`src/rtl/aoc_pkg.sv`:
```
// Shared definitions for the result ASCII transmitter: ASCII constants,
// FSM state encoding, emit sequencing phases and a digit-to-ASCII helper.
package aoc_pkg;

    localparam logic [7:0] ASCII_ZERO  = 8'h30;
    localparam logic [7:0] ASCII_COLON = 8'h3A;
    localparam logic [7:0] ASCII_CR    = 8'h0D;
    localparam logic [7:0] ASCII_LF    = 8'h0A;

    typedef enum logic [2:0] {
        ST_IDLE,
        ST_LOAD,
        ST_CONV,
        ST_EMIT,
        ST_FIN
    } tx_state_t;

    typedef enum logic [2:0] {
        PH_LABEL,
        PH_COLON,
        PH_DIGIT,
        PH_CR,
        PH_LF
    } emit_phase_t;

    function automatic logic [7:0] ascii_digit(input logic [3:0] d);
        return ASCII_ZERO | {4'h0, d};
    endfunction

endpackage

```
`src/rtl/bin2bcd_seq.sv`:
```
// Sequential double-dabble converter: one add-3/shift step per clock,
// DATA_WIDTH steps after load; done rises together with the final BCD value.
module bin2bcd_seq
    import aoc_pkg::*;
#(
    parameter int DATA_WIDTH = 16,
    parameter int DIGITS     = 5
) (
    input  logic                  clk,
    input  logic                  rst,
    input  logic                  load,
    input  logic [DATA_WIDTH-1:0] value,
    output logic [DIGITS*4-1:0]   bcd,
    output logic                  done
);

    localparam int CW = $clog2(DATA_WIDTH + 1);

    logic [DATA_WIDTH-1:0] shift_q;
    logic [DIGITS*4-1:0]   bcd_q;
    logic [DIGITS*4-1:0]   adj_d;
    logic [CW-1:0]         cnt_q;
    logic                  done_q;

    always_comb begin
        adj_d = bcd_q;
        for (int i = 0; i < DIGITS; i++) begin
            if (bcd_q[i*4 +: 4] > 4'd4) begin
                adj_d[i*4 +: 4] = bcd_q[i*4 +: 4] + 4'd3;
            end
        end
    end

    always_ff @(posedge clk) begin
        if (rst) begin
            shift_q <= '0;
            bcd_q   <= '0;
            cnt_q   <= '0;
            done_q  <= 1'b0;
        end else if (load) begin
            shift_q <= value;
            bcd_q   <= '0;
            cnt_q   <= CW'(DATA_WIDTH);
            done_q  <= 1'b0;
        end else if (cnt_q != '0) begin
            // Adjusted digits and the binary operand shift left as one register.
            {bcd_q, shift_q} <= {adj_d[DIGITS*4-2:0], shift_q, 1'b0};
            cnt_q            <= cnt_q - CW'(1);
            done_q           <= (cnt_q == CW'(1));
        end
    end

    assign bcd  = bcd_q;
    assign done = done_q;

endmodule

```
`src/rtl/result_ascii_tx.sv`:
```
// Streams "1:<part1><eol>2:<part2><eol>" as ASCII over a valid/ready port.
// Define RESULT_TX_CRLF_EN for CR LF line endings (default: LF only).
module result_ascii_tx
    import aoc_pkg::*;
#(
    parameter int DATA_WIDTH = 16,
    parameter int DIGITS     = 5
) (
    input  logic                  clk,
    input  logic                  rst,
    input  logic                  start,
    input  logic [DATA_WIDTH-1:0] part1_result,
    input  logic [DATA_WIDTH-1:0] part2_result,
    output logic [7:0]            out_data,
    output logic                  out_valid,
    input  logic                  out_ready,
    output logic                  busy,
    output logic                  finished
);

    localparam int IW = (DIGITS > 1) ? $clog2(DIGITS) : 1;
    localparam int CW = $clog2(DATA_WIDTH + 1);

    tx_state_t             state_q;
    emit_phase_t           phase_q;
    logic                  part_q;
    logic [DATA_WIDTH-1:0] p1_q;
    logic [DATA_WIDTH-1:0] p2_q;
    logic [7:0]            out_data_q;
    logic                  out_valid_q;
    logic                  busy_q;
    logic                  finished_q;
    logic [IW-1:0]         dig_q;
    logic [CW-1:0]         conv_cnt_q;

    logic                  conv_load_d;
    logic [DATA_WIDTH-1:0] conv_value_d;
    logic [DIGITS*4-1:0]   conv_bcd;
    logic                  conv_done;
    logic [IW-1:0]         lead_d;
    logic [IW-1:0]         dig_dec_d;
    logic [3:0]            digits [DIGITS];

    assign conv_load_d  = (state_q == ST_LOAD);
    assign conv_value_d = part_q ? p2_q : p1_q;
    assign dig_dec_d    = dig_q - IW'(1);

    bin2bcd_seq #(
        .DATA_WIDTH(DATA_WIDTH),
        .DIGITS    (DIGITS)
    ) u_bin2bcd (
        .clk  (clk),
        .rst  (rst),
        .load (conv_load_d),
        .value(conv_value_d),
        .bcd  (conv_bcd),
        .done (conv_done)
    );

    // Highest non-zero digit position; zero maps to position 0 so "0" is sent.
    always_comb begin
        lead_d = '0;
        for (int i = 0; i < DIGITS; i++) begin
            digits[i] = conv_bcd[i*4 +: 4];
            if (conv_bcd[i*4 +: 4] != 4'd0) begin
                lead_d = IW'(i);
            end
        end
    end

    always_ff @(posedge clk) begin
        if (rst) begin
            state_q     <= ST_IDLE;
            phase_q     <= PH_LABEL;
            part_q      <= 1'b0;
            p1_q        <= '0;
            p2_q        <= '0;
            out_data_q  <= 8'h00;
            out_valid_q <= 1'b0;
            busy_q      <= 1'b0;
            finished_q  <= 1'b0;
            dig_q       <= '0;
            conv_cnt_q  <= '0;
        end else begin
            case (state_q)
                ST_IDLE: begin
                    if (start && !finished_q) begin
                        p1_q    <= part1_result;
                        p2_q    <= part2_result;
                        part_q  <= 1'b0;
                        busy_q  <= 1'b1;
                        state_q <= ST_LOAD;
                    end
                end
                ST_LOAD: begin
                    conv_cnt_q <= CW'(DATA_WIDTH - 1);
                    state_q    <= ST_CONV;
                end
                ST_CONV: begin
                    if (conv_cnt_q == '0) begin
                        state_q <= ST_EMIT;
                    end else begin
                        conv_cnt_q <= conv_cnt_q - CW'(1);
                    end
                end
                ST_EMIT: begin
                    // First EMIT cycle only primes the label byte.
                    if (!out_valid_q) begin
                        if (conv_done) begin
                            out_valid_q <= 1'b1;
                            out_data_q  <= ascii_digit(part_q ? 4'd2 : 4'd1);
                            phase_q     <= PH_LABEL;
                        end
                    end else if (out_ready) begin
                        case (phase_q)
                            PH_LABEL: begin
                                out_data_q <= ASCII_COLON;
                                phase_q    <= PH_COLON;
                            end
                            PH_COLON: begin
                                out_data_q <= ascii_digit(digits[lead_d]);
                                dig_q      <= lead_d;
                                phase_q    <= PH_DIGIT;
                            end
                            PH_DIGIT: begin
                                if (dig_q == '0) begin
`ifdef RESULT_TX_CRLF_EN
                                    out_data_q <= ASCII_CR;
                                    phase_q    <= PH_CR;
`else
                                    out_data_q <= ASCII_LF;
                                    phase_q    <= PH_LF;
`endif
                                end else begin
                                    out_data_q <= ascii_digit(digits[dig_dec_d]);
                                    dig_q      <= dig_dec_d;
                                end
                            end
                            PH_CR: begin
                                out_data_q <= ASCII_LF;
                                phase_q    <= PH_LF;
                            end
                            default: begin
                                out_valid_q <= 1'b0;
                                phase_q     <= PH_LABEL;
                                if (!part_q) begin
                                    part_q  <= 1'b1;
                                    state_q <= ST_LOAD;
                                end else begin
                                    busy_q     <= 1'b0;
                                    finished_q <= 1'b1;
                                    state_q    <= ST_FIN;
                                end
                            end
                        endcase
                    end
                end
                ST_FIN: begin
                    busy_q     <= 1'b0;
                    finished_q <= 1'b1;
                end
                default: begin
                    state_q <= ST_IDLE;
                end
            endcase
        end
    end

    assign out_data  = out_data_q;
    assign out_valid = out_valid_q;
    assign busy      = busy_q;
    assign finished  = finished_q;

endmodule
```
`config.mk`:
```
export PLATFORM = ihp-sg13g2
export DESIGN_NAME = result_ascii_tx
export DESIGN_NICKNAME = d
export VERILOG_FILES = /design/src/rtl/aoc_pkg.sv /design/src/rtl/bin2bcd_seq.sv /design/src/rtl/result_ascii_tx.sv
export SDC_FILE = /design/constraint.sdc
export NUM_CORES = 1
export LEC_CHECK = 0
export BUFFER_PORTS_ARGS = -buffer_cell sg13g2_buf_4
export CORE_MARGIN = 35
export CORE_UTILIZATION = 60
export DETAILED_ROUTE_END_ITERATION = 10
export PLACE_DENSITY = 0.84
export RECOVER_POWER = 50
export SLEW_MARGIN = 40
export SYNTH_ARGS = -nofsm -noshare
export SYNTH_HDL_FRONTEND = slang
export SYNTH_SLANG_ARGS = --single-unit
export TNS_END_PERCENT = 10
```
`constraint.sdc`:
```
create_clock -name clk -period 1.27 [get_ports clk]
set_input_delay 0.127 -clock clk [delete_from_list [all_inputs] [get_ports clk]]
set_output_delay 0.127 -clock clk [all_outputs]
set_load 0.01 [all_outputs]
```
`ihp-sg13g2_excerpts/config.mk`:
```
# Some lines of ihp-sg13g2/config.mk
# The design's config.mk overrides what is set with ?=.
export DONT_USE_CELLS += \
sg13g2_lgcp_1 \
sg13g2_sighold \
sg13g2_slgcp_1 \
sg13g2_dfrbp_2
export IO_PLACER_V ?= Metal2
export IO_PLACER_H ?= Metal3
export MIN_ROUTING_LAYER    ?= Metal2
export MAX_ROUTING_LAYER    ?= Metal5
```
`ihp-sg13g2_excerpts/tech.lef`:
```
# Some lines of ihp-sg13g2/lef/sg13g2_tech.lef
LAYER Metal2
  TYPE ROUTING ;
  DIRECTION VERTICAL ;
  PITCH 0.48 ;
  WIDTH 0.20 ;
END Metal2
LAYER Metal3
  TYPE ROUTING ;
  DIRECTION HORIZONTAL ;
  PITCH 0.42 ;
  WIDTH 0.20 ;
END Metal3
LAYER Metal4
  TYPE ROUTING ;
  DIRECTION VERTICAL ;
  PITCH 0.48 ;
  WIDTH 0.20 ;
END Metal4
LAYER Metal5
  TYPE ROUTING ;
  DIRECTION HORIZONTAL ;
  PITCH 0.42 ;
  WIDTH 0.20 ;
END Metal5
# Some lines of ihp-sg13g2/lef/sg13g2_stdcell.lef
SITE CoreSite
  CLASS CORE ;
  SIZE 0.48 BY 3.78 ;
END CoreSite
```
`ihp-sg13g2_excerpts/setRC.tcl`:
```
# Some lines of ihp-sg13g2/setRC.tcl
# kohm/um and pF/um, for estimates until the routed wires are extracted.
set_layer_rc -layer Metal2 -resistance 2.53519E-03 -capacitance 1.69121E-04
set_layer_rc -layer Metal3 -resistance 1.54329E-03 -capacitance 1.82832E-04
set_layer_rc -layer Metal4 -resistance 6.31424E-04 -capacitance 1.66454E-04
set_layer_rc -layer Metal5 -resistance 6.84051E-04 -capacitance 8.57431E-05
set_wire_rc -signal -resistance 2.07259E-03 -capacitance 1.73072E-04
set_wire_rc -clock -resistance 2.48603E-03 -capacitance 1.44812E-04
```
`ihp-sg13g2_excerpts/cells.lib`:
```
/* An excerpt, not the whole library; the values are those that the flow read. It holds, for a
   selection of cell families, the type with the most instances after synthesis of the first run. It
   also covers part of the worst setup path after layout of the first run. Delay tables are given
   for some arcs of that path, cut to the rows and columns near its slews and loads. Where several
   tables fit an arc's edges, the slowest sets its delay; tables that set no delay on this path are
   left out. Further tables are examples, with their first few index points only. Everything else is
   left out. */
/* ihp-sg13g2/lib/sg13g2_stdcell_typ_1p20V_25C.lib */
library (sg13g2_stdcell_typ_1p20V_25C) {
  delay_model : table_lookup;
  capacitive_load_unit (1,pf);
  leakage_power_unit : "1pW";
  time_unit : "1ns";
  voltage_unit : "1V";
  input_threshold_pct_fall : 50;
  input_threshold_pct_rise : 50;
  nom_temperature : 25;
  nom_voltage : 1.2;
  output_threshold_pct_fall : 50;
  output_threshold_pct_rise : 50;
  slew_lower_threshold_pct_fall : 20;
  slew_lower_threshold_pct_rise : 20;
  slew_upper_threshold_pct_fall : 80;
  slew_upper_threshold_pct_rise : 80;
  operating_conditions (sg13g2_stdcell_typ_1p20V_25C) {
    process : 1;
    temperature : 25;
    voltage : 1.2;
  }
  power_lut_template (POWER_7x7ds1) {
    variable_1 : input_transition_time;
    variable_2 : total_output_net_capacitance;
  }
  lu_table_template (TIMING_DELAY_7x7ds1) {
    variable_1 : input_net_transition;
    variable_2 : total_output_net_capacitance;
  }
  power_lut_template (passive_POWER_7x1ds1) {
    variable_1 : input_transition_time;
  }
  cell (sg13g2_a21oi_1) {
    area : 9.072;
    cell_leakage_power : 114.477;
    pin (Y) {
      direction : "output";
      function : "!((A1*A2)+B1)";
      internal_power () {
        related_pin : "B1";
        rise_power (POWER_7x7ds1) {
          index_1 ("0.0186, 0.0966");
          index_2 ("0.001, 0.0234, 0.039");
          values ( \
            "0.00220478, 0.00264468, 0.0026041", \
            "0.00214634, 0.00240001, 0.00244723" \
          );
        }
      }
    }
    pin (A1) {
      direction : "input";
      capacitance : 0.00301392;
      rise_capacitance : 0.00298592;
      fall_capacitance : 0.00304192;
    }
    pin (A2) {
      direction : "input";
      capacitance : 0.00304949;
      rise_capacitance : 0.00309582;
      fall_capacitance : 0.00300316;
    }
    pin (B1) {
      direction : "input";
      capacitance : 0.00287829;
      rise_capacitance : 0.0029488;
      fall_capacitance : 0.00280779;
    }
  }
  cell (sg13g2_buf_1) {
    area : 7.2576;
    pin (X) {
      direction : "output";
      function : "A";
      timing () {
        related_pin : "A";
        timing_sense : positive_unate;
        timing_type : combinational;
        cell_rise (TIMING_DELAY_7x7ds1) {
          index_1 ("0.0186, 0.0966");
          index_2 ("0.001, 0.0234");
          values ( \
            "0.0497009, 0.115315", \
            "0.0829743, 0.149228" \
          );
        }
      }
    }
    pin (A) {
      direction : "input";
      capacitance : 0.00226339;
      rise_capacitance : 0.00229273;
      fall_capacitance : 0.00223405;
    }
  }
  cell (sg13g2_buf_8) {
    area : 23.5872;
    pin (X) {
      direction : "output";
      function : "A";
      timing () {
        related_pin : "A";
        timing_sense : positive_unate;
        timing_type : combinational;
        cell_rise (TIMING_DELAY_7x7ds1) {
          index_1 ("0.174, 0.3294");
          index_2 ("0.001, 0.1872");
          values ( \
            "0.118276, 0.194256", \
            "0.153844, 0.234287" \
          );
        }
      }
    }
    pin (A) {
      direction : "input";
      capacitance : 0.00856578;
      rise_capacitance : 0.00870885;
      fall_capacitance : 0.00842272;
    }
  }
  cell (sg13g2_dfrbpq_1) {
    area : 48.9888;
    cell_leakage_power : 510.516;
    pin (Q) {
      direction : "output";
      function : "IQ";
    }
    pin (CLK) {
      direction : "input";
      capacitance : 0.00276968;
      rise_capacitance : 0.00296935;
      fall_capacitance : 0.00253673;
      internal_power () {
        rise_power (passive_POWER_7x1ds1) {
          index_1 ("0.0186, 0.0966, 0.174");
          values ( \
            "0.0110468, 0.0106605, 0.0106869" \
          );
        }
      }
    }
    pin (D) {
      direction : "input";
      capacitance : 0.00141962;
      rise_capacitance : 0.00140953;
      fall_capacitance : 0.00142972;
    }
    pin (RESET_B) {
      direction : "input";
      capacitance : 0.00508666;
      rise_capacitance : 0.00509659;
      fall_capacitance : 0.00507838;
    }
    ff (IQ,IQN) {
      clear : "RESET_B'";
      clocked_on : "CLK";
      next_state : "D";
    }
  }
  cell (sg13g2_dfrbpq_2) {
    area : 50.8032;
    pin (Q) {
      direction : "output";
      function : "IQ";
      timing () {
        related_pin : "CLK";
        timing_sense : non_unate;
        timing_type : rising_edge;
        cell_fall (TIMING_DELAY_7x7ds1) {
          index_1 ("0.0186, 0.0966, 0.174");
          index_2 ("0.001, 0.0468");
          values ( \
            "0.166796, 0.229169", \
            "0.204373, 0.266674", \
            "0.229688, 0.291984" \
          );
        }
      }
    }
    pin (CLK) {
      direction : "input";
      capacitance : 0.00277906;
      rise_capacitance : 0.00297907;
      fall_capacitance : 0.00254571;
    }
    pin (D) {
      direction : "input";
      capacitance : 0.00142328;
      rise_capacitance : 0.00141333;
      fall_capacitance : 0.00143324;
    }
    pin (RESET_B) {
      direction : "input";
      capacitance : 0.00513072;
      rise_capacitance : 0.00514108;
      fall_capacitance : 0.00512209;
    }
    ff (IQ,IQN) {
      clear : "RESET_B'";
      clocked_on : "CLK";
      next_state : "D";
    }
  }
  cell (sg13g2_mux2_1) {
    area : 18.144;
    pin (X) {
      direction : "output";
      function : "(!S*A0)+(S*A1)";
      timing () {
        related_pin : "S";
        timing_sense : negative_unate;
        timing_type : combinational;
        when : "(A0 * !A1)";
        cell_fall (TIMING_DELAY_7x7ds1) {
          index_1 ("0.0186, 0.0966, 0.174");
          index_2 ("0.001, 0.0234");
          values ( \
            "0.138607, 0.204684", \
            "0.171992, 0.237997", \
            "0.193266, 0.259153" \
          );
        }
      }
    }
    pin (A0) {
      direction : "input";
      capacitance : 0.00278055;
      rise_capacitance : 0.00282301;
      fall_capacitance : 0.00273808;
    }
    pin (A1) {
      direction : "input";
      capacitance : 0.00288461;
      rise_capacitance : 0.0029269;
      fall_capacitance : 0.00284232;
    }
    pin (S) {
      direction : "input";
      capacitance : 0.00505031;
      rise_capacitance : 0.00509659;
      fall_capacitance : 0.00500403;
    }
  }
  cell (sg13g2_nand2_1) {
    area : 7.2576;
    cell_leakage_power : 81.2456;
    pin (Y) {
      direction : "output";
      function : "!(A*B)";
    }
    pin (A) {
      direction : "input";
      capacitance : 0.00288593;
      rise_capacitance : 0.00292764;
      fall_capacitance : 0.00284422;
    }
    pin (B) {
      direction : "input";
      capacitance : 0.00297812;
      rise_capacitance : 0.00309603;
      fall_capacitance : 0.0028602;
    }
  }
  cell (sg13g2_nor2b_2) {
    area : 12.7008;
    pin (Y) {
      direction : "output";
      function : "!(A+!B_N)";
      timing () {
        related_pin : "B_N";
        timing_sense : positive_unate;
        timing_type : combinational;
        cell_rise (TIMING_DELAY_7x7ds1) {
          index_1 ("0.0966, 0.174, 0.3294");
          index_2 ("0.001, 0.0468");
          values ( \
            "0.116584, 0.252127", \
            "0.14183, 0.278166", \
            "0.178896, 0.316831" \
          );
        }
      }
    }
    pin (A) {
      direction : "input";
      capacitance : 0.00567165;
      rise_capacitance : 0.00582798;
      fall_capacitance : 0.00551533;
    }
    pin (B_N) {
      direction : "input";
      capacitance : 0.00268047;
      rise_capacitance : 0.00272502;
      fall_capacitance : 0.00263592;
    }
  }
  cell (sg13g2_nor4_2) {
    area : 21.7728;
    pin (Y) {
      direction : "output";
      function : "!(A+B+C+D)";
      timing () {
        related_pin : "A";
        timing_sense : negative_unate;
        timing_type : combinational;
        cell_rise (TIMING_DELAY_7x7ds1) {
          index_1 ("0.0186, 0.0966");
          index_2 ("0.001, 0.0468");
          values ( \
            "0.111204, 0.386114", \
            "0.13666, 0.41212" \
          );
        }
      }
    }
    pin (A) {
      direction : "input";
      capacitance : 0.00575888;
      rise_capacitance : 0.00569235;
      fall_capacitance : 0.0058254;
    }
    pin (B) {
      direction : "input";
      capacitance : 0.00571716;
      rise_capacitance : 0.00569981;
      fall_capacitance : 0.0057345;
    }
    pin (C) {
      direction : "input";
      capacitance : 0.00567206;
      rise_capacitance : 0.00570015;
      fall_capacitance : 0.00564397;
    }
    pin (D) {
      direction : "input";
      capacitance : 0.00553397;
      rise_capacitance : 0.00571868;
      fall_capacitance : 0.00534926;
    }
  }
  cell (sg13g2_o21ai_1) {
    area : 9.072;
    cell_leakage_power : 126.64;
    pin (Y) {
      direction : "output";
      function : "!((A1+A2)*B1)";
      timing () {
        related_pin : "A2";
        timing_sense : negative_unate;
        timing_type : combinational;
        cell_rise (TIMING_DELAY_7x7ds1) {
          index_1 ("0.0186, 0.0966");
          index_2 ("0.001, 0.0234");
          values ( \
            "0.0584838, 0.216364", \
            "0.0878974, 0.251992" \
          );
        }
      }
    }
    pin (A1) {
      direction : "input";
      capacitance : 0.00337155;
      rise_capacitance : 0.00346418;
      fall_capacitance : 0.00327892;
    }
    pin (A2) {
      direction : "input";
      capacitance : 0.0033406;
      rise_capacitance : 0.00352754;
      fall_capacitance : 0.00315366;
    }
    pin (B1) {
      direction : "input";
      capacitance : 0.00320963;
      rise_capacitance : 0.00329962;
      fall_capacitance : 0.00311964;
    }
  }
}
```
==> Use of the excerpt's cells after synthesis of the first run <==
{ "synth_cell_usage": {"columns": ["lib_cell", "n", "area_um2"], "rows": [
  ["dfrbpq_1", 97, 4751.9],
  ["nand2_1", 97, 704.0],
  ["a21oi_1", 83, 753.0],
  ["o21ai_1", 53, 480.8],
  ["buf_1", 31, 225.0],
  ["mux2_1", 20, 362.9],
  ["buf_8", 5, 117.9],
  ["nor4_2", 3, 65.3],
  ["nor2b_2", 2, 25.4],
  ["types not in the excerpt (29)", 290, 2940.7],
  ["all cells", 681, 10426.9]
]} }

==> Slew, load and delay along the final worst setup path of the first run <==
With extracted wires. A load is pins plus wire; the timer also models wire resistance, so a delay can differ from the table's value at that load.
{ "layout_path_start": {"kind": "register -> register", "launch_clk_at_ns": 0.3293} }
{ "layout_arcs": {"columns": ["lib_cell", "pins", "edge_in_out", "input_wire_delay_ns", "input_transition_ns", "fanout", "load_pF", "arc_delay_ns", "t_out_ns"], "rows": [
  ["dfrbpq_2", "CLK to Q", "rise to fall", 0.0000, 0.0353, 4, 0.0186, 0.1987, 0.5280],
  ["nor4_2", "A to Y", "fall to rise", 0.0003, 0.0412, 2, 0.0088, 0.1653, 0.6936],
  ["nor2b_2", "B_N to Y", "rise to rise", 0.0001, 0.1339, 5, 0.0377, 0.2375, 0.9312],
  ["buf_8", "A to X", "rise to rise", 0.0005, 0.1790, 8, 0.0563, 0.1414, 1.0730],
  ["buf_1", "A to X", "rise to rise", 0.0008, 0.0459, 1, 0.0074, 0.0801, 1.1538],
  ["mux2_1", "S to X", "rise to fall", 0.0001, 0.0396, 1, 0.0047, 0.1584, 1.3123],
  ["o21ai_1", "A2 to Y", "fall to rise", 0.0000, 0.0393, 1, 0.0065, 0.1054, 1.4177],
  ["nor2_2", "B to Y", "rise to fall", 0.0001, 0.0991, 1, 0.0029, 0.0431, 1.4609]
]} }
{ "layout_capture": {"arrival_ns": 1.4609, "t_required_ns": 1.4834, "path_slack_ns": 0.0225} }

==> impl_metrics.toml, run 1 <==
[die]
dieHeight_um = 201.8
die-area_mm2 = 0.04074
core-area_mm2 = 0.01690
ios = 47
start_util = 0.6169
num_rows = 34
taps = 0
die_w_um = 201.8

[route]
drt_iter0_markers = 431
drt_first_pass_iters = 4
ant_nets = 0
wl_per_cell_um = 24.42
routed_via_density = 6.098
drc = 0
wl_mm = 22.00
vias = 5494

[power_and_ir_drop]
power_leakage_nw = 354.2
ir_worst_vdd_mv = 9.866
power.total_mw = 9.510
powerDensity_mw_per_mm2 = 753.4

[setup_path]
cp_max_fo = 8
arrival_ns = 1.46
required_ns = 1.48
startpoint_type = "register"
worstSetupPathType = "register to register"
setup.worst_path.end_class = "register"

[global_route]
grt_pass1_vias = 5210
grt_overflow = 0
grt_pass1_wl_mm = 34.42
antenna_found_initial = 0
grt_max_degree = 17
grt_use_total = 0.07036

[clocking]
clock_sinks = 97
clkTransAtPathRegs_ns = 0.04
clock_path_buffers = 2
root_buffer = "buf_4"
numCtsBuffers = 17
htree_levels = 4
clkLatencyLatePin_ns = 0.34
cts_tree = "built"

[sta]
whs_ns = 0.07280
finalHoldViolCount = 0
fin_skew_ns = 0.009927
tightest_slew_ns = 0.2820
slew_headroom = 0.8875
fin_ws_ns = 0.02252
slew_viol_final = 0
setup_viol = 0
fin_crit_ns = 1.247
rsz0062_at_grt = "yes"
fanout_violations = 1
fmax_ghz = 0.8016
period_share = 0.9823

[outcome]
outcome = "complete, but fails checks"
violations = "max-fanout violations"

[yosys]
synth.area.top_cells = "dfrbpq_1 (46%), a21oi_1 (7.2%), nand2_1 (6.8%), o21ai_1 (4.6%), nor2_1 (3.5%)"
yosys-top-cells-count = "dfrbpq_1 (97), nand2_1 (97), a21oi_1 (83)"
syn_inst = 681
synth_top_area_share = 0.4557
avgSynthCellArea_um2 = 15.31
ys_seq_area_frac = 0.4557
synth_seq_cells = 97
synth_top_area_cell = "dfrbpq_1"
synthFlopType = "dfrbpq_1"
synth_warnings = 1
ys_types = 38
syn_area_mm2 = 0.01043

[placed_design]
dpl.hpwl_mm = 15.64
post-place-cells = 833
port_buffers = 44
dp_slack_ns = 0.04236
place_congestion = 0.5343

[cells_and_area]
diodes = 0
final_cells = 901
area_growth_pct = 21.05
fin_nets = 924
drive_gt1_frac = 0.1099

[flow_run]
cap_violations = 0

[hold_path]
hp-class = "primary input to register"
placed cells by master (no fill, tap or decap), types with 16 or more instances in the layout:
master,netlist,routed
inv_1,16,31
a21oi_1,83,83
buf_8,5,21
nor3_1,16,16
buf_4,9,39
nand3_1,16,16
nand2_1,97,97
o21ai_1,53,53
dfrbpq_1,97,94
nor2_1,51,51
buf_1,31,81
nor2b_1,38,39
mux2_1,20,20
dlygate4sd3_1,0,32
tiehi,1,97
per-stage QoR:
step | utilization | instance area, µm² | setup TNS, ns
2_1_floorplan | - | 11130 | 0
3_3_place_gp | 0.6874 | 11620 | 0
3_5_place_dp | 0.6874 | 11620 | 0
4_1_cts | 0.7464 | 12620 | 0
5_1_grt | 0.7468 | 12620 | -0.1002
6_report | 0.7468 | 12620 | 0
layer usage:
metal	global-route usage	vias to the layer above	routed length, µm	share of wire
Metal5	0	-	0	0
Metal4	0.002832	0	1547	0.070
Metal3	0.08980	280	7902	0.36
Metal2	0.2013	2509	12550	0.57
Metal1	-	2705	-	-
worst paths after layout:
kind,slack (ns),depth (start not counted),startpoint,to
setup / recovery,0.02,7,u_bin2bcd.cnt_q[3],u_bin2bcd.shift_q[6]
hold reg to reg,0.29,2,conv_cnt_q[4],conv_cnt_q[4]
hold / removal,0.07,3,rst,phase_q[2]
setup reg to reg,0.02,7,u_bin2bcd.cnt_q[3],u_bin2bcd.shift_q[6]
logic make-up after synthesis:
| group | share of synthesized area |
|---|---|
| AND/OR/NAND/NOR | 0.2476 |
| AO/OA/AOI/OAI | 0.1550 |
| flip-flops | 0.4557 |
| buffers and inverters | 0.08996 |
| multiplexers | 0.04054 |
| XOR/XNOR | 0.009745 |
| other | 0.001392 |
report_power, final:
group	switching, mW	internal (mW)
registers	0.231	4.66
logic	1.45	1.37
clock network	0.811	0.987
final cells by class:
cell class / count / area (µm²)
sequential: 97 / 4757
inverter: 16 / 87.09
fill: 719 / 4280
clock buffer: 17 / 391.9
timing repair buffer: 165 / 1862
multi-input combinational: 492 / 4725
tie: 99 / 718.5
clock inverter: 15 / 81.65
sequential cells by signal, summed over array words and instances, names as in the netlist:
signal / count
part_q: 1
state_q: 3
finished: 1
p2_q: 16
phase_q: 3
dig_q: 3
u_bin2bcd.shift_q: 16
busy: 1
u_bin2bcd.cnt_q: 5
u_bin2bcd.done: 1
u_bin2bcd.bcd: 20
p1_q: 16
out_data: 5
out_valid: 1
conv_cnt_q: 5
worst max-delay path, cell delays in order, from the launching register on:
cell and delay (ns):
dfrbpq_2 0.20, nor4_2 0.17, nor2b_2 0.24, buf_8 0.14, buf_1 0.08, mux2_1 0.16, o21ai_1 0.11, nor2_2 0.04
repair_timing:
action                                  in CTS  in global routing
endpoints found under the setup margin       0                 31
endpoints found under the hold margin       32                  0
resized for setup                            0                 12
hold buffers                                32                  0
setup buffers                                0                  4
(Power assumes the default switching activity.)
==> inputs of run 2 (changes only) <==
Settings changed: CTS_BUF_LIST set to sg13g2_buf_8 sg13g2_buf_16.
==> impl_metrics.toml, run 2 (synthesis gave the netlist of run 1 again) <==
[clocking]
numCtsBuffers = 17
root_buffer = "buf_8"
clkTransAtPathRegs_ns = 0.03
clkLatencyLatePin_ns = 0.30
cts_tree = "built"
htree_levels = 4
clock_path_buffers = 2
clock_sinks = 97

[die]
num_rows = 34
ios = 47
start_util = 0.6169
die_w_um = 201.8
die-area_mm2 = 0.04074
dieHeight_um = 201.8
taps = 0
core-area_mm2 = 0.01690

[placed_design]
post-place-cells = 833
dpl.hpwl_mm = 15.64
port_buffers = 44
place_congestion = 0.5343

[sta]
tns_ns = 0
rsz0062_at_grt = "yes"
fin_crit_ns = 1.241
finalHoldViolCount = 0
slew_viol_final = 0
fin_skew_ns = 0.006889
period_share = 0.9771
fmax_ghz = 0.8059
fanout_violations = 1
tightest_slew_ns = 0.2681
setup_viol = 0
slew_headroom = 0.8931

[power_and_ir_drop]
power_leakage_nw = 345.5
switching_share = 0.2522
power.net_switching_mw = 2.716
power_frac_seq = 0.455
powerDensity_mw_per_mm2 = 831.3
internal-power_mw = 8.055
pwr-share-comb = 0.275
ir_worst_vdd_mv = 35.07
clkPwrFrac = 0.269

[outcome]
violations = "max-fanout violations"
outcome = "complete, but fails checks"

[global_route]
grt_overflow = 0
antenna_found_initial = 0
grt_max_degree = 17
grt_use_total = 0.07099
grt_pass1_vias = 5212
grt_pass1_wl_mm = 34.68

[cells_and_area]
final_cells = 898
area_growth_pct = 24.26
drive_gt1_frac = 0.1114
layout_common_cells = "nand2_1 (97), tiehi (97), dfrbpq_1 (94)"
fin_nets = 921
largest_reg_flops = 20
diodes = 0

[setup_path]
path_buf_inv = 2
crit_path_cell_trace = "nor4_2 > nor2b_2 > buf_8 > buf_16 > mux2_1 > o21ai_1 > nor2_2"
setup.worst_path.end_class = "register"
startpoint_type = "register"
crit_family = "simple AND/OR/NAND/NOR gates"
arrival_ns = 1.41
crit_slowest_cell = "dfrbpq_2"
cp_max_fo = 8
required_ns = 1.44
worstSetupPathType = "register to register"
slowest_delay_ns = 0.19
r2r_slack_ns = 0.03

[hold_path]
hp-class = "primary input to register"

[route]
drt_first_pass_iters = 5
drt_iter0_markers = 378
vias = 5578
drc = 0
wl_per_cell_um = 25.30
routed_via_density = 6.212
wl_mm = 22.72
ant_nets = 0

[flow_run]
cap_violations = 0
run 2: cell count changes in the layout (fill, tap and decap cells not counted), sizes merged:
cell / change
dlygate4sd3: -4
buf: +1
run 2: metal layers:
metal | GRT usage | routed length, µm | vias up
Metal4 | 0.003776 | 1826 | 2
Metal2 | 0.2005 | 12570 | 2580
Metal3 | 0.09187 | 8322 | 297
Metal1 | - | - | 2699
Metal5 | 0 | 1 | -
run 2: worst paths after layout:
check	cells after the start	to	startpoint
max	7	u_bin2bcd.shift_q[6]	u_bin2bcd.cnt_q[3]
min	3	p1_q[0]	part1_result[0]
max reg2reg	7	u_bin2bcd.shift_q[6]	u_bin2bcd.cnt_q[3]
min reg2reg	2	conv_cnt_q[4]	conv_cnt_q[4]
run 2: area by class of cell:
type,instances,area [µm²]
clock buffer,17,749.3
clock inverter,15,81.65
fill,678,3946
inverter,16,87.09
multi-input combinational,492,4728
sequential,97,4757
tie,99,718.5
timing repair buffer,162,1834
run 2: tightest hold or removal path, delay by kind of cell:
family                 cells  cell delay [ns]
AND/OR/NAND/NOR            1             0.04
AO/OA/AOI/OAI              1             0.05
buffers and inverters      1             0.06
run 2: stage by stage:
| step | instance area [µm²] | hold slack, ns | setup WS, ns | utilization | total power [mW] |
|---|---|---|---|---|---|
| after floorplan | 11130 | 0.2328 | 0.09716 | - | 7.330 |
| after global placement | 11620 | 0.2745 | 0.1249 | 0.6874 | 7.318 |
| after detailed placement | 11620 | 0.2897 | 0.04236 | 0.6874 | 7.428 |
| after CTS | 12890 | 0.0006389 | 0.009653 | 0.7627 | 10.40 |
| after global routing | 12960 | 0.01374 | -0.01887 | 0.7665 | 11.18 |
| final | 12960 | 0.01789 | 0.02910 | 0.7665 | 10.77 |
run 2: power groups by stage:
stage | Sequential [mW] | Clock (mW) | Combinational (mW)
floorplan | 4.78 | 0 | 2.55
detailed placement | 4.93 | 0 | 2.50
global placement | 4.90 | 0 | 2.41
CTS | 4.89 | 2.90 | 2.60
global route | 4.94 | 3.04 | 3.20
finish | 4.90 | 2.90 | 2.97
run 2: timing repair:
item,in CTS,in global routing
gates resized for setup,0,11
hold buffers,27,1
setup buffers,0,5
endpoints found under the hold margin,27,1
endpoints found under the setup margin,0,31
